### src/rtl/pulse_peak_detector.sv
// pulse_peak_detector
//   Watches one signed filter output stream, detects pulses that rise strictly
//   above a programmable threshold, and records each pulse's peak amplitude,
//   the timestamp of that peak, and whether a second rise (pile-up) occurred
//   inside the pulse. Each finished pulse becomes one event in a small FIFO
//   that is drained over a valid/ready interface.
//
//   Build option: PEAK_DET_PILEUP_REJECT_EN
//     defined     -> pile-up events are silently discarded (not counted as
//                    drops) and out_pileup is tied low
//     not defined -> pile-up events are queued with out_pileup = 1
//
//   Ports
//     clk            rising-edge clock
//     reset          synchronous, active-high
//     input_data     signed sample, one per clock
//     threshold      signed trigger level, compared every clock
//     holdoff        number of dead cycles after each pulse end
//     out_ready      downstream accepts the head event
//     out_valid      FIFO holds at least one event
//     out_amplitude  peak sample of the head event
//     out_time       timestamp of the head event's peak sample
//     out_pileup     head event contained a second rise
//     drop_cnt       events lost to a full FIFO, saturates at 255
//
//   state    | meaning
//   ---------+-----------------------------------------------------------
//   S_IDLE   | waiting for a sample above threshold
//   S_RISE   | inside a pulse, tracking the running maximum
//   S_FALL   | inside a pulse, past the peak; a new rise marks pile-up
//   S_END    | one cycle: push the finished event, load holdoff counter
//   S_HOLDOFF| dead time, input ignored until the counter expires
module pulse_peak_detector #(
    parameter int DATA_W     = 16,
    parameter int TS_W       = 24,
    parameter int HOLD_W     = 8,
    parameter int FIFO_DEPTH = 4
) (
    input  logic              clk,
    input  logic              reset,
    input  logic [DATA_W-1:0] input_data,
    input  logic [DATA_W-1:0] threshold,
    input  logic [HOLD_W-1:0] holdoff,
    input  logic              out_ready,
    output logic              out_valid,
    output logic [DATA_W-1:0] out_amplitude,
    output logic [TS_W-1:0]   out_time,
    output logic              out_pileup,
    output logic [7:0]        drop_cnt
);
    localparam int AW = $clog2(FIFO_DEPTH);
    localparam logic [AW:0] DEPTH = (AW+1)'(FIFO_DEPTH);

    typedef enum logic [2:0] {
        S_IDLE    = 3'd0,
        S_RISE    = 3'd1,
        S_FALL    = 3'd2,
        S_END     = 3'd3,
        S_HOLDOFF = 3'd4
    } state_t;

    state_t state, state_next;

    logic [TS_W-1:0]   ts;
    logic [DATA_W-1:0] peak;
    logic [DATA_W-1:0] prev_data;
    logic [TS_W-1:0]   ptime;
    logic              pu;
    logic [HOLD_W-1:0] cnt;

    logic above;
    logic above_peak;
    logic below_peak;
    logic above_prev;

    always_comb begin
        above      = $signed(input_data) > $signed(threshold);
        above_peak = $signed(input_data) > $signed(peak);
        below_peak = $signed(input_data) < $signed(peak);
        above_prev = $signed(input_data) > $signed(prev_data);
    end

    // ---------------- FSM: state register ----------------
    always_ff @(posedge clk) begin
        if (reset) state <= S_IDLE;
        else       state <= state_next;
    end

    // ---------------- FSM: next state ----------------
    always_comb begin
        state_next = state;
        case (state)
            S_IDLE:    if (above) state_next = S_RISE;
            S_RISE: begin
                if (!above)          state_next = S_END;
                else if (below_peak) state_next = S_FALL;
            end
            S_FALL: begin
                if (!above)          state_next = S_END;
                else if (above_prev) state_next = S_RISE;
            end
            S_END:     state_next = (holdoff == '0) ? S_IDLE : S_HOLDOFF;
            S_HOLDOFF: if (cnt == '0) state_next = S_IDLE;
            default:   state_next = S_IDLE;
        endcase
    end

    // ---------------- FSM: outputs ----------------
    logic push_req;

    always_comb begin
        push_req = 1'b0;
        if (state == S_END) begin
`ifdef PEAK_DET_PILEUP_REJECT_EN
            push_req = !pu;
`else
            push_req = 1'b1;
`endif
        end
    end

    // ---------------- timestamp and pulse measurement ----------------
    always_ff @(posedge clk) begin
        if (reset) begin
            ts        <= '0;
            peak      <= '0;
            ptime     <= '0;
            pu        <= 1'b0;
            prev_data <= '0;
            cnt       <= '0;
        end else begin
            ts        <= ts + TS_W'(1);
            prev_data <= input_data;
            case (state)
                S_IDLE: begin
                    if (above) begin
                        peak  <= input_data;
                        ptime <= ts;
                        pu    <= 1'b0;
                    end
                end
                S_RISE, S_FALL: begin
                    // Strict '>' keeps the first timestamp of a flat top.
                    if (above && above_peak) begin
                        peak  <= input_data;
                        ptime <= ts;
                    end
                    if (state == S_FALL && above && above_prev) pu <= 1'b1;
                end
                S_END:     cnt <= holdoff - HOLD_W'(1);
                S_HOLDOFF: if (cnt != '0) cnt <= cnt - HOLD_W'(1);
                default: ;
            endcase
        end
    end

    // ---------------- event FIFO ----------------
    logic [DATA_W-1:0] mem_amp  [FIFO_DEPTH];
    logic [TS_W-1:0]   mem_time [FIFO_DEPTH];
`ifndef PEAK_DET_PILEUP_REJECT_EN
    logic              mem_pu   [FIFO_DEPTH];
`endif
    logic [AW-1:0] wr_ptr, rd_ptr;
    logic [AW:0]   count;
    logic          pop, push_ok;

    // A pop in the same cycle frees the slot the push needs.
    always_comb begin
        pop     = out_valid && out_ready;
        push_ok = push_req && ((count < DEPTH) || pop);
    end

    always_ff @(posedge clk) begin
        if (push_ok) begin
            mem_amp[wr_ptr]  <= peak;
            mem_time[wr_ptr] <= ptime;
`ifndef PEAK_DET_PILEUP_REJECT_EN
            mem_pu[wr_ptr]   <= pu;
`endif
        end
    end

    always_ff @(posedge clk) begin
        if (reset) begin
            wr_ptr   <= '0;
            rd_ptr   <= '0;
            count    <= '0;
            drop_cnt <= '0;
        end else begin
            if (push_ok) wr_ptr <= wr_ptr + AW'(1);
            if (pop)     rd_ptr <= rd_ptr + AW'(1);
            case ({push_ok, pop})
                2'b10:   count <= count + (AW+1)'(1);
                2'b01:   count <= count - (AW+1)'(1);
                default: count <= count;
            endcase
            if (push_req && !push_ok && drop_cnt != 8'hFF)
                drop_cnt <= drop_cnt + 8'd1;
        end
    end

    // Head fields are forced to zero while empty so reset leaves all outputs 0.
    always_comb begin
        out_valid     = (count != '0);
        out_amplitude = out_valid ? mem_amp[rd_ptr]  : '0;
        out_time      = out_valid ? mem_time[rd_ptr] : '0;
`ifdef PEAK_DET_PILEUP_REJECT_EN
        out_pileup    = 1'b0;
`else
        out_pileup    = out_valid ? mem_pu[rd_ptr] : 1'b0;
`endif
    end

endmodule

### config.mk
export PLATFORM = ihp-sg13g2
export DESIGN_NAME = pulse_peak_detector
export DESIGN_NICKNAME = d
export VERILOG_FILES = /design/src/rtl/pulse_peak_detector.sv
export SDC_FILE = /design/constraint.sdc
export NUM_CORES = 1
export LEC_CHECK = 0
export ABC_CLOCK_PERIOD_IN_PS = 1740
export BUFFER_PORTS_ARGS = -buffer_cell sg13g2_buf_2
export CAP_MARGIN = 30
export CORE_MARGIN = 22
export CORE_UTILIZATION = 45
export DETAILED_ROUTE_END_ITERATION = 6
export GPL_TIMING_DRIVEN = 0
export HOLD_SLACK_MARGIN = 0.03
export PLACE_DENSITY = 0.67
export SETUP_SLACK_MARGIN = 0.5
export SYNTH_ARGS = -nofsm -noshare
export SYNTH_HDL_FRONTEND = slang
export SYNTH_SLANG_ARGS = --single-unit
### constraint.sdc
create_clock -name clk -period 1.74 [get_ports clk]
set_input_delay 0.348 -clock clk [delete_from_list [all_inputs] [get_ports clk]]
set_output_delay 0.348 -clock clk [all_outputs]
set_load 0.05 [all_outputs]
After elaboration in Yosys (flattened, before gate mapping)

Memory sizes are Yosys's and may differ from the RTL's. A register that Yosys moved wholly into a read port is not among the register bits.
Cells that the tools add are included.

$add $sub $neg: 8
$lt $le $gt $ge: 5
Reductions and logical operators: 22
Equal/unequal tests: 14
Muxes and demuxes: 32

Operators by type and width:

| cell                  | count |
|---|---|
| $mux 24               | 3 |
| $gt 16x16->1          | 3 |
| $mux 16               | 3 |
| $pmux 24 s2           | 1 |
| $pmux 16 s2           | 1 |
| $add 24x1->24 const B | 1 |
| $mux 3                | 7 |
| $logic_not 8->1       | 2 |
| $lt 16x16->1          | 1 |
| $pmux 8 s2            | 1 |
| $sub 8x1->8 const B   | 2 |
| $pmux 3 s5            | 1 |
| $mux 2                | 6 |
| $ne 2x2->1 const B    | 5 |
| $add 8x1->8 const B   | 1 |
| $mux 8                | 1 |
| $ne 8x8->1 const B    | 1 |
| $reduce_bool 8->1     | 1 |
| $logic_and 1x1->1     | 7 |
| $eq 3x2->1 const B    | 2 |
| $mux 1                | 6 |
| $ne 3x3->1 const B    | 2 |
| $pmux 3 s2            | 1 |
| $reduce_and 3->1      | 2 |
| 17 further kinds      | 20 |

Input port bits: 43
Memories kept: 3
Bits in registers: 107
Output and inout bits: 50
Bits in writable memories: 164
Word-level logic and storage cells: 95

Memories:

| name     | depth | bits a word | read ports | clocked after memory_dff | wr ports | RTL line | RTL |
|---|---|---|---|---|---|---|---|
| mem_time | 4     | 24          | 1          | 1                        | 1        | 159      | `logic [TS_W-1:0] mem_time [FIFO_DEPTH];` |
| mem_amp  | 4     | 16          | 1          | 1                        | 1        | 158      | `logic [DATA_W-1:0] mem_amp [FIFO_DEPTH];` |
| mem_pu   | 4     | 1           | 1          | 1                        | 1        | 161      | `logic mem_pu [FIFO_DEPTH];` |

Logic depth before layout (Yosys ltp)

Gate-level depths: netlist (run 1).

Depth in word-level cells: 7
Gate-level depth with buffers: 12
Depth with buffers taken out: 8

Worst setup path before layout (run 1)

OpenSTA, ideal clock, no wires.

Path kind: input to register
Start point: in input_data[9]
End point: reg ptime[23]
Buffers on the path: 3
Data arrival time: 1.659 ns
Slack: -0.041 ns
Stages: 11
Library setup time: 0.122 ns
Required time: 1.618 ns
Cell sequence: buf_2 -> xor2_1 -> a221oi_1 -> and4_1 -> a221oi_1 -> o21ai_1 -> and3_2 -> and2_1 -> buf_8 -> buf_8 -> mux2_1

Word-level cells in the longest chain between the ends: 4
Elaborated cells on any way between the ends: 6
Those cells by class: 2 x order compare; 2 x eq/ne; 2 x reduce/logical

Ends and longest elaborated chain:

| what                                   | RTL line | RTL |
|---|---|---|
| start, declared                        | 41       | `input logic [DATA_W-1:0] input_data,` |
| $gt 16x16->1, on equally long branches | 77, 78   |  |
| $logic_and 1x1->1                      | 144      | `if (above && above_peak) begin` |
| $ne 2x2->1 (no line)                   | -        |  |
| $reduce_and 3->1 (no line) (*)         | -        |  |
| end signal, assigned                   | 138      | `ptime <= ts;` |
| end signal, assigned                   | 146      | `ptime <= ts;` |
| end, declared                          | 67       | `logic [TS_W-1:0] ptime;` |

Every way passes the cells marked *; elsewhere a longest branch is shown, timed or not.
A chain may end at the register's enable or synchronous reset.

Worst setup path in the final report (run 1)

Start point: reg peak[13]
End point: reg ptime[20]

Word-level cells in the longest chain between the ends: 4

Ends and longest elaborated chain:

| what                       | RTL line | RTL |
|---|---|---|
| start, declared            | 65       | `logic [DATA_W-1:0] peak;` |
| start signal, assigned     | 137      | `peak <= input_data;` |
| start signal, assigned     | 145      | `peak <= input_data;` |
| $gt 16x16->1               | 78       | `above_peak = $signed(input_data) > $signed(peak);` |
| $logic_and 1x1->1          | 144      |  |
| $ne 2x2->1 (no line)       | -        |  |
| $reduce_and 3->1 (no line) | -        |  |

No other way between the ends.

==> metrics, run 1 <==
outcome=complete, but fails checks; failing checks=setup timing; routed length on Metal3=20,600 µm; Max Slew Vio Count=0; GPL Wtd Cong=0.489; Hold Slack=0.228 ns; Multi-input gate area=10,700 µm²; WL Metal4=844 µm; DRC violations left=0; worst path required time=1.92 ns; Max Cap Viol=0; Vias=9,868; Max transition margin=0.897; Tcrit/Tclk final=1.04; Seq/Total Area, Yosys=0.539; crit path max fanout=8; hpwl dp=33,700 µm; largest net degree at the start of global routing=9; CP endpoint kind=flop; Synthesis Warnings=1; Hold WC Path Type=primary input to flop; deepest clock path buffer count=3; hold buffer count at CTS=0; leakage=1530 nW; NetSw=2.72 mW; Sw Share=0.164; Port Buffers=78; Setup WS pre-CTS=-0.814 ns; Worst Max-Slew Pin Slew=0.257 ns; P&R area growth vs syn=43.4%; Overflow after GRT=0; Clock Latency Late Sink=0.30 ns; share of layout cells above drive strength 1=0.219; Hold Startpoint=input_data[9]; Setup crit start=peak[13]$_SDFFE_PP0P_; Distinct cells, synth=34; clk slew on worst S/H paths=0.03 ns; Initial Util=0.459; CTS tree=done; Setup WS post-layout=-0.0657 ns; gate count of the mapped netlist=1,176; TAP cells=0; Chip Width=279 µm; Post-Route WL=49,100 µm; Synth Register Bits=273; worst r2r src=peak[13]$_SDFFE_PP0P_; Storage cell area=13,400 µm²; nets=1,793; DRT antenna net count=0; CP startpoint kind=flop; Clk network pwr share=0.343; RSZ-0062 raised after global routing=true; Die Footprint=77,700 µm²; vias in the first global route=10,300; Initial DRC Count=340; max-fanout violation count=0; Pint=13.9 mW; clock root buffer=buf_8; Metal2 wire length=27,700 µm; syn_area_per_cell=21.1 µm²; prevailing post-synth register cell=dfrbpq_1; Syn Std Cell Area=24,800 µm²; first-pass GRT wire length=71,600 µm; share of power burned in registers=0.544; Worst VDD drop=7.93 mV; Num Clock Sinks=273; final setup vio count=43; Ports=93; CTS buffer count=44; Critical Path AT=1.99 ns; CTS H-tree lvls=3; Min Clock Period, post-route=1.81 ns; highest clock rate=554 MHz; Rows=61; Placeable Area=54,000 µm²; Via density=5.62; largest area contributor in the netlist=dfrbpq_1; combinational share of power=0.113; initial antenna violation count=0; DR WL/cell=28.0 µm; DRT Pass-1 Iters=5; GRT Total Usage=0.0786; largest cells by area after synthesis=dfrbpq_1 (54%), mux2_1 (15%), mux4_1 (6.3%); diode count=0; power per cell area=466 nW/µm²; Die Y=279 µm; critical path class=flop to flop; skew final=0.00726 ns; Hold Vio Cnt, Final=0; Yosys top cell area share=0.539; fillcell total=2,341
## path summary, 6_finish.rpt
path | endpoint | slack [ns] | cells past startpoint
setup / recovery | ptime[20]$_SDFFE_PP0P_ | -0.07 | 13
hold / removal | prev_data[9]$_SDFF_PP0_ | 0.23 | 3
setup reg to reg | ptime[20]$_SDFFE_PP0P_ | -0.07 | 13
hold reg to reg | mem_amp[0][11]$_DFFE_PP_ | 0.31 | 1
## placed cells by master (no fill, tap or decap), types with 10 or more instances in the layout
cell	netlist	routed
buf_1	79	113
and2_1	53	31
nand2_1	25	18
nor2_1	75	64
nand3_1	17	17
a21oi_2	0	10
buf_16	0	115
a21oi_1	28	18
o21ai_1	38	38
and2_2	0	22
xor2_1	18	18
mux4_1	41	41
nand2b_1	45	44
nor2_2	0	11
dfrbpq_1	273	265
nor2b_1	105	99
a221oi_1	10	10
inv_1	26	25
nand4_1	13	13
mux2_1	208	208
buf_4	2	10
xnor2_1	23	23
buf_8	8	112
buf_2	14	59
tiehi	1	273
## state kept, by name, summed over array words and instances (netlist names), 2 cells and up, named ones only
name       flops
ptime         24
mem_pu         4
cnt            8
mem_time      96
count          3
mem_amp       64
state          3
peak          16
wr_ptr         2
drop_cnt       8
ts            24
rd_ptr         2
prev_data     16
## metal layers
layer	GRT usage	share of wire	vias to the layer above
Metal1	-	-	5210
Metal4	0	0.017	0
Metal3	0.127	0.42	145
Metal5	0	0	-
Metal2	0.194	0.56	4513
## power groups by stage
| stage | logic (mW) | clock network, mW | registers [mW] |
|---|---|---|---|
| 2_1_floorplan | 1.07 | 0 | 9.04 |
| 3_3_place_gp | 1.29 | 0 | 9.07 |
| 3_5_place_dp | 1.33 | 0 | 9.08 |
| 4_1_cts | 1.71 | 5.74 | 9.01 |
| 5_1_grt | 1.99 | 5.96 | 9.04 |
| 6_report | 1.87 | 5.70 | 9.02 |
## per-stage QoR
step                TNS (ns)  utilization  area (µm²)  total power, mW  cells
floorplan                  0            -       27400             10.1   1448
global placement      -14.57        0.520       28100             10.4   1526
detailed placement    -42.64        0.526       28400             10.4   1575
CTS                  -0.0544        0.624       33700             16.5   1684
global route           -7.70        0.659       35600             17.0   1755
finish                 -2.15        0.659       35600             16.6   1755
## synth_stat cells (16+ instances only)
cell      number
nand3_1       17
buf_1         79
nor2_1        75
mux4_1        41
xnor2_1       23
o21ai_1       38
xor2_1        18
nor3_1        16
dfrbpq_1     273
nand2b_1      45
inv_1         26
nand2_1       25
nor2b_1      105
and2_1        53
a21oi_1       28
mux2_1       208
## repair_timing
action,CTS,global route
setup buffers,58,71
setup endpoints to repair,296,295
gates resized for setup,333,125
pin swaps,43,50
## critical path: stages, from the launching register on
cell,delay [ns]
dfrbpq_1,0.18
buf_8,0.08
xor2_1,0.10
nor4_2,0.18
nand4_1,0.21
buf_2,0.13
or3_1,0.13
o21ai_1,0.12
o21ai_1,0.08
and2_1,0.09
buf_8,0.10
buf_16,0.08
buf_16,0.08
mux2_1,0.13
## logic make-up after synthesis
family                    count (synthesis)  share of synthesized area
buffers and inverters                   130                     0.0430
DFF                                     273                      0.539
AOI/OAI and AO/OA                        92                     0.0377
muxes                                   249                      0.215
xor gates and xnor gates                 41                     0.0240
and+or+nand+nor                         390                      0.141
other                                     1                   0.000293
## area by class of cell
class / count / share of cell area
repair buffers: 256 / 0.140
clock buffers: 50 / 0.0582
plain buffers: 103 / 0.0643
tie cells: 273 / 0.0557
multi-input cells: 772 / 0.300
clock inverters: 1 / 0.000153
flip-flops and latches: 273 / 0.376
inverters: 27 / 0.00459
(Power assumes the default switching activity.)
==> inputs of run 2 (changes only) <==
- ABC_AREA: not set -> 1
==> metrics, run 2 <==
prevailing post-synth register cell=dfrbpq_1; first-pass GRT wire length=86,100 µm (+20%); max reg flops=96 (unchanged); Hold Vio Cnt, Final=0 (unchanged); DR WL/cell=28.7 µm (+2.5%); top flop regs=mem_time x96, mem_amp x64; syn_area_per_cell=14.6 µm² (-31%); worst path required time=1.39 ns (-0.53 ns); commonest cells after routing, fill and taps aside=tiehi (273), dfrbpq_1 (264), nand2_1 (208); hpwl dp=42,000 µm (+25%); Max Cap Viol=0 (unchanged); clock root buffer=buf_8; Post-DP Area=29,100 µm² (+2.2%); Synthesis Warnings=1 (unchanged); Yosys top cell area share=0.537 (-0.00196); vias in the first global route=12,700 (+24%); Seq/Total Area, Yosys=0.537 (-0.00196); highest clock rate=561 MHz (+1.4%); CTS H-tree lvls=3 (unchanged); Syn Std Cell Area=24,900 µm² (+0.37%); Hold WC Path Type=primary input to flop; Hold Crit Depth=3 (unchanged); hold buffer count at CTS=0 (unchanged); max-fanout violation count=0 (unchanged); deepest clock path buffer count=3 (unchanged); GPL Wtd Cong=0.494 (+0.98%); Worst Max-Slew Pin Slew=0.230 ns (-0.0271 ns); Placeable Area=55,000 µm² (+1.8%); share of layout cells above drive strength 1=0.268 (+0.0491); Post-Layout Inst Area=37,600 µm² (+5.8%); final setup vio count=2 (-95%); failing checks=setup timing; Worst VDD drop=30.2 mV (+280%); Max Slew Vio Count=0 (unchanged); WL Metal4=5070 µm (+500%); TAP cells=0 (unchanged); Chip Width=279 µm (+0.15%); Distinct cells, synth=29 (-15%); critical path class=flop to output port; Storage cell area=13,400 µm² (about the same); CP startpoint kind=flop; commonest non-fill, non-tap cell in the layout=tiehi; Hold Crit Endpoint=prev_data[14]$_SDFF_PP0_; largest cells by area after synthesis=dfrbpq_1 (54%), nand2_1 (7.3%), o21ai_1 (7.1%); Port Buffers=90 (+15%); Rows=62 (+1.6%); Worst R2R End=ptime[2]$_SDFFE_PP0P_; top-count cell post-synth=dfrbpq_1; Synth Register Bits=273 (unchanged); Min Clock Period, post-route=1.78 ns (-0.0244 ns); outcome=complete, but fails checks; Max transition margin=0.908 (+0.0108); reg2reg path depth=15 (+2); skew final=0.0144 ns (+0.00719 ns); Post-synth top cells=dfrbpq_1 (273), nand2_1 (251), nor2_1 (234), o21ai_1 (194), inv_1 (185); Clock Latency Late Sink=0.32 ns (+0.02 ns); CTS tree=done; Via density=5.91 (+5.1%); DRT antenna net count=0 (unchanged); Multi-input gate area=10,900 µm² (+1.8%); Num Clock Sinks=273 (unchanged); CTS buffer count=44 (unchanged); GRT Total Usage=0.0936 (+0.0150); P&R area growth vs syn=51.2%; Ports=93 (unchanged); routed length on Metal3=25,400 µm (+23%); crit path max fanout=8 (unchanged); Initial Util=0.453 (-0.00668); Tot Pwr=24.6 mW (+48%); diode count=0 (unchanged); Vias=13,700 (+39%); leakage=1450 nW (-5.1%); Initial DRC Count=837 (+150%); worst r2r src=peak[14]$_SDFFE_PP0P_; Critical Path AT=1.43 ns (-0.56 ns); RSZ-0062 raised after global routing=true; largest net degree at the start of global routing=9 (unchanged); CP endpoint kind=output port; largest area contributor in the netlist=dfrbpq_1; Reg2Reg Setup Slack=0.01 ns (+0.08 ns); initial antenna violation count=0 (unchanged); Post-Route WL=66,600 µm (+36%); DRC violations left=0 (unchanged); nets=2,360 (+32%); Die Footprint=78,000 µm² (+0.31%); Setup WS post-layout=-0.0413 ns (+0.0244 ns); clk slew on worst S/H paths=0.03 ns (about the same); Die Y=279 µm (+0.15%); power per cell area=652 nW/µm² (+40%); gate count of the mapped netlist=1,707 (+45%); Hold Startpoint=input_data[14]; DRT Pass-1 Iters=5 (unchanged); fillcell total=2,421 (+3.4%); Tcrit/Tclk final=1.02 (-0.0140); Metal2 wire length=36,100 µm (+30%); Most flops, register=mem_time; Overflow after GRT=0 (unchanged)
## run 2: power by group
| group | internal (mW) | switching, mW | total (mW) |
|---|---|---|---|
| logic | 4.23 | 4.29 | 8.52 |
| registers | 9.79 | 0.422 | 10.2 |
| clock network | 3.79 | 2.02 | 5.82 |
## run 2: layout make-up
class / instances / share of cell area
buffer: 95 / 0.0649
timing repair buffer: 292 / 0.153
clock buffer: 50 / 0.0550
multi-input combinational: 1152 / 0.289
inverter: 186 / 0.0300
tie: 273 / 0.0526
sequential: 273 / 0.356
clock inverter: 1 / 0.000145
## run 2: worst max path at each step
stage,from,to,cells after the start
finish,flop,out_time[22],8
global route,flop,out_time[22],8
CTS,ts[1]$_SDFF_PP0_,ts[22]$_SDFF_PP0_,16
detailed placement,input_data[5],peak[4]$_SDFFE_PP0P_,19
global placement,input_data[4],ptime[11]$_SDFFE_PP0P_,19
floorplan,ts[1]$_SDFF_PP0_,ts[23]$_SDFF_PP0_,16
## run 2: routing by layer
layer   share of wire  global-route usage
Metal5        0.00080                   0
Metal3           0.38               0.143
Metal2           0.54               0.239
Metal4          0.076             0.00329
## run 2: what timing repair did
| item | in CTS | in global routing |
|---|---|---|
| gates cloned | 0 | 0 |
| setup buffers | 55 | 56 |
| resized for setup | 397 | 327 |
| setup endpoints to repair | 271 | 278 |
| pin swaps | 89 | 75 |
## run 2: logic make-up (layout without fill, tap and decap cells)
logic type	Yosys count	count (layout)	share of synthesized area
other	1	273	0.000291
DFF	273	273	0.537
buffers and inverters	281	624	0.0689
xor gates and xnor gates	12	12	0.00700
AOI/OAI and AO/OA	369	369	0.136
and+or+nand+nor	771	771	0.250
## run 2: critical path: stages (launching register included)
cell and delay, ns:
dfrbpq_2 0.20, inv_4 0.06, buf_16 0.09, buf_2 0.11
buf_8 0.10, a21oi_1 0.13, o21ai_1 0.15, a21oi_2 0.16
buf_8 0.13
## run 2: stage by stage
stage	setup WS, ns	utilization	hold slack, ns	cells	setup TNS, ns
6_report	-0.0413	0.684	0.233	2322	-0.0561
5_1_grt	-0.144	0.684	0.197	2322	-4.86
4_1_cts	-0.00532	0.626	0.203	2266	-0.00532
3_5_place_dp	-0.486	0.528	0.269	2160	-31.64
3_3_place_gp	-0.203	0.516	0.267	2069	-6.85
2_1_floorplan	0.136	-	0.252	1979	0
==> inputs of run 3 (changes only) <==
- CORE_ASPECT_RATIO: not set -> 0.7
- CORE_UTILIZATION: 45 -> 34
- PLACE_DENSITY: 0.67 -> not set
- RECOVER_POWER: not set -> 50
==> metrics, run 3 (synthesis results as in run 2) <==
outcome=complete, but fails checks; failing checks=setup timing; Num Clock Sinks=273 (unchanged); Tot Pwr=25.8 mW (+5.1%); Hold Vio Cnt, Final=0 (unchanged); DRC violations left=0 (unchanged); power per cell area=668 nW/µm² (+2.5%); GPL Wtd Cong=0.488 (-1.1%); Die Y=270 µm (-3.2%); Post-Layout Inst Area=38,600 µm² (+2.6%); max reg flops=96 (unchanged); initial antenna violation count=0 (unchanged); Initial Util=0.346 (-0.107); Ports=93 (unchanged); Die Footprint=99,400 µm² (+27%); worst path required time=1.89 ns (+0.50 ns); final setup vio count=80 (+78); share of power burned in registers=0.395 (-0.021); hold buffer count at CTS=0 (unchanged); Worst Max-Slew Pin Slew=0.339 ns (+0.109 ns); P&R area growth vs syn=55.1%; Setup WS post-layout=-0.403 ns (-0.362 ns); Port Buffers=90 (unchanged); max-fanout violation count=0 (unchanged); crit path max fanout=4 (-4); Chip Width=367 µm (+32%); Min Clock Period, post-route=2.14 ns (+0.362 ns); top cell family by delay on the critical path=buffers and inverters; Vias=14,100 (+2.5%); Clk network pwr share=0.242 (+0.005); slowest CP cell=dfrbpq_2; RSZ-0062 raised after global routing=true; combinational share of power=0.363 (+0.016); Post-Route WL=70,400 µm (+5.6%); DRT Pass-1 Iters=5 (unchanged); leakage=2460 nW (+70%); Rows=59 (-4.8%); CP startpoint kind=flop; skew final=0.0224 ns (+0.00793 ns); Max Slew Vio Count=0 (unchanged); CP dominant cell by count=buf_1; placed insts=2,160 (unchanged); commonest cells after routing, fill and taps aside=tiehi (273), dfrbpq_1 (264), nand2_1 (209); Most flops, register=mem_time; DRT antenna net count=0 (unchanged); deepest clock path buffer count=3 (unchanged); Max transition margin=0.865 (-0.0433); Placeable Area=72,000 µm² (+31%); diode count=0 (unchanged); Max Cap Viol=0 (unchanged); CTS buffer count=44 (unchanged); CTS H-tree lvls=3 (unchanged); commonest non-fill, non-tap cell in the layout=tiehi; Tcrit/Tclk final=1.23 (+0.208); vias in the first global route=13,300 (+4.8%); hpwl dp=45,100 µm (+7.4%); TAP cells=0 (unchanged); NetSw=7.09 mW (+5.3%); share of layout cells above drive strength 1=0.262 (-0.00558); Sw Share=0.275 (+0.000363); Critical Path AT=2.29 ns (+0.86 ns); Worst VDD drop=28.2 mV (-6.4%); CTS tree=done; DR WL/cell=28.8 µm (+0.54%); Post-DP Area=29,100 µm² (unchanged); Overflow after GRT=0 (unchanged); clk slew on worst S/H paths=0.03 ns (about the same); Final Non-Filler Cells=2,440 (+5.1%); Pint=18.7 mW (+5.1%); top flop regs=mem_time x96, mem_amp x64; largest net degree at the start of global routing=9 (unchanged); clock root buffer=buf_16; highest clock rate=467 MHz (-17%); Initial DRC Count=808 (-3.5%); GRT Total Usage=0.0807 (-0.0129); CP endpoint kind=flop; Via density=5.76 (-2.5%); Clock Latency Late Sink=0.28 ns (-0.04 ns); first-pass GRT wire length=93,900 µm (+9.0%); Max stage delay on crit path=0.21 ns (about the same); nets=2,478 (+5.0%); Bufs and invs on worst path=23 (+18); Hold WC Path Type=primary input to flop; critical path class=flop to flop
==> run 3: changes by cell type in the layout (fill, tap and decap cells not counted), sizes merged <==
cell,before,now
buf,437,555
==> run 3: metal layers <==
| metal | wire (µm) | up-vias | global-route usage |
|---|---|---|---|
| Metal3 | 29700 | 604 | 0.135 |
| Metal2 | 36400 | 6503 | 0.194 |
| Metal5 | 12 | - | 0 |
| Metal4 | 4280 | 4 | 0.000345 |
| Metal1 | - | 6948 | - |
==> run 3: timing repair <==
item | in CTS | in global routing
endpoints found under the setup margin | 283 | 295
cloned | 0 | 0
hold endpoints to repair | 0 | 0
pin swaps | 100 | 90
resized for setup | 448 | 338
setup buffers | 125 | 104
==> run 3: final timing paths <==
path	startpoint	to	slack, ns	depth (start not counted)
worst max-delay path	ts[0]$_SDFF_PP0_	ts[2]$_SDFF_PP0_	-0.40	26
worst min-delay path	input_data[14]	prev_data[14]$_SDFF_PP0_	0.26	3
worst max register to register	ts[0]$_SDFF_PP0_	ts[2]$_SDFF_PP0_	-0.40	26
worst min register to register	mem_amp[0][12]$_DFFE_PP_	mem_amp[0][12]$_DFFE_PP_	0.28	2
==> run 3: stage by stage <==
| stage | worst slack [ns] | hold WS, ns | TNS, ns | utilization |
|---|---|---|---|---|
| floorplan | 0.136 | 0.252 | 0 | - |
| global route | -0.544 | 0.203 | -30.70 | 0.536 |
| finish | -0.403 | 0.258 | -7.75 | 0.536 |
| global placement | -0.261 | 0.264 | -8.77 | 0.394 |
| CTS | -0.0736 | 0.214 | -0.429 | 0.493 |
| detailed placement | -0.480 | 0.264 | -47.38 | 0.403 |
==> run 3: final cells by class <==
class / count / area (µm²)
buffer: 95 / 2330
clock buffer: 50 / 2270
clock inverter: 1 / 5.44
fill: 3748 / 33400
inverter: 186 / 1130
multi-input combinational: 1152 / 10900
sequential: 273 / 13400
tie: 273 / 1980
timing repair buffer: 410 / 6620
==> run 3: power by group through the flow <==
stage / clock (mW) / sequential [mW] / combinational, mW
final: 6.24 / 10.2 / 9.37
after CTS: 6.24 / 10.2 / 8.35
after detailed placement: 0 / 10.2 / 5.77
after global placement: 0 / 10.2 / 5.35
after global routing: 6.51 / 10.3 / 9.99
after floorplan: 0 / 10.1 / 4.02
==> run 3: worst min-delay path: cells and delay by family <==
kind          cells  cell delay [ns]
buf+inv           2             0.12
simple gates      1             0.03
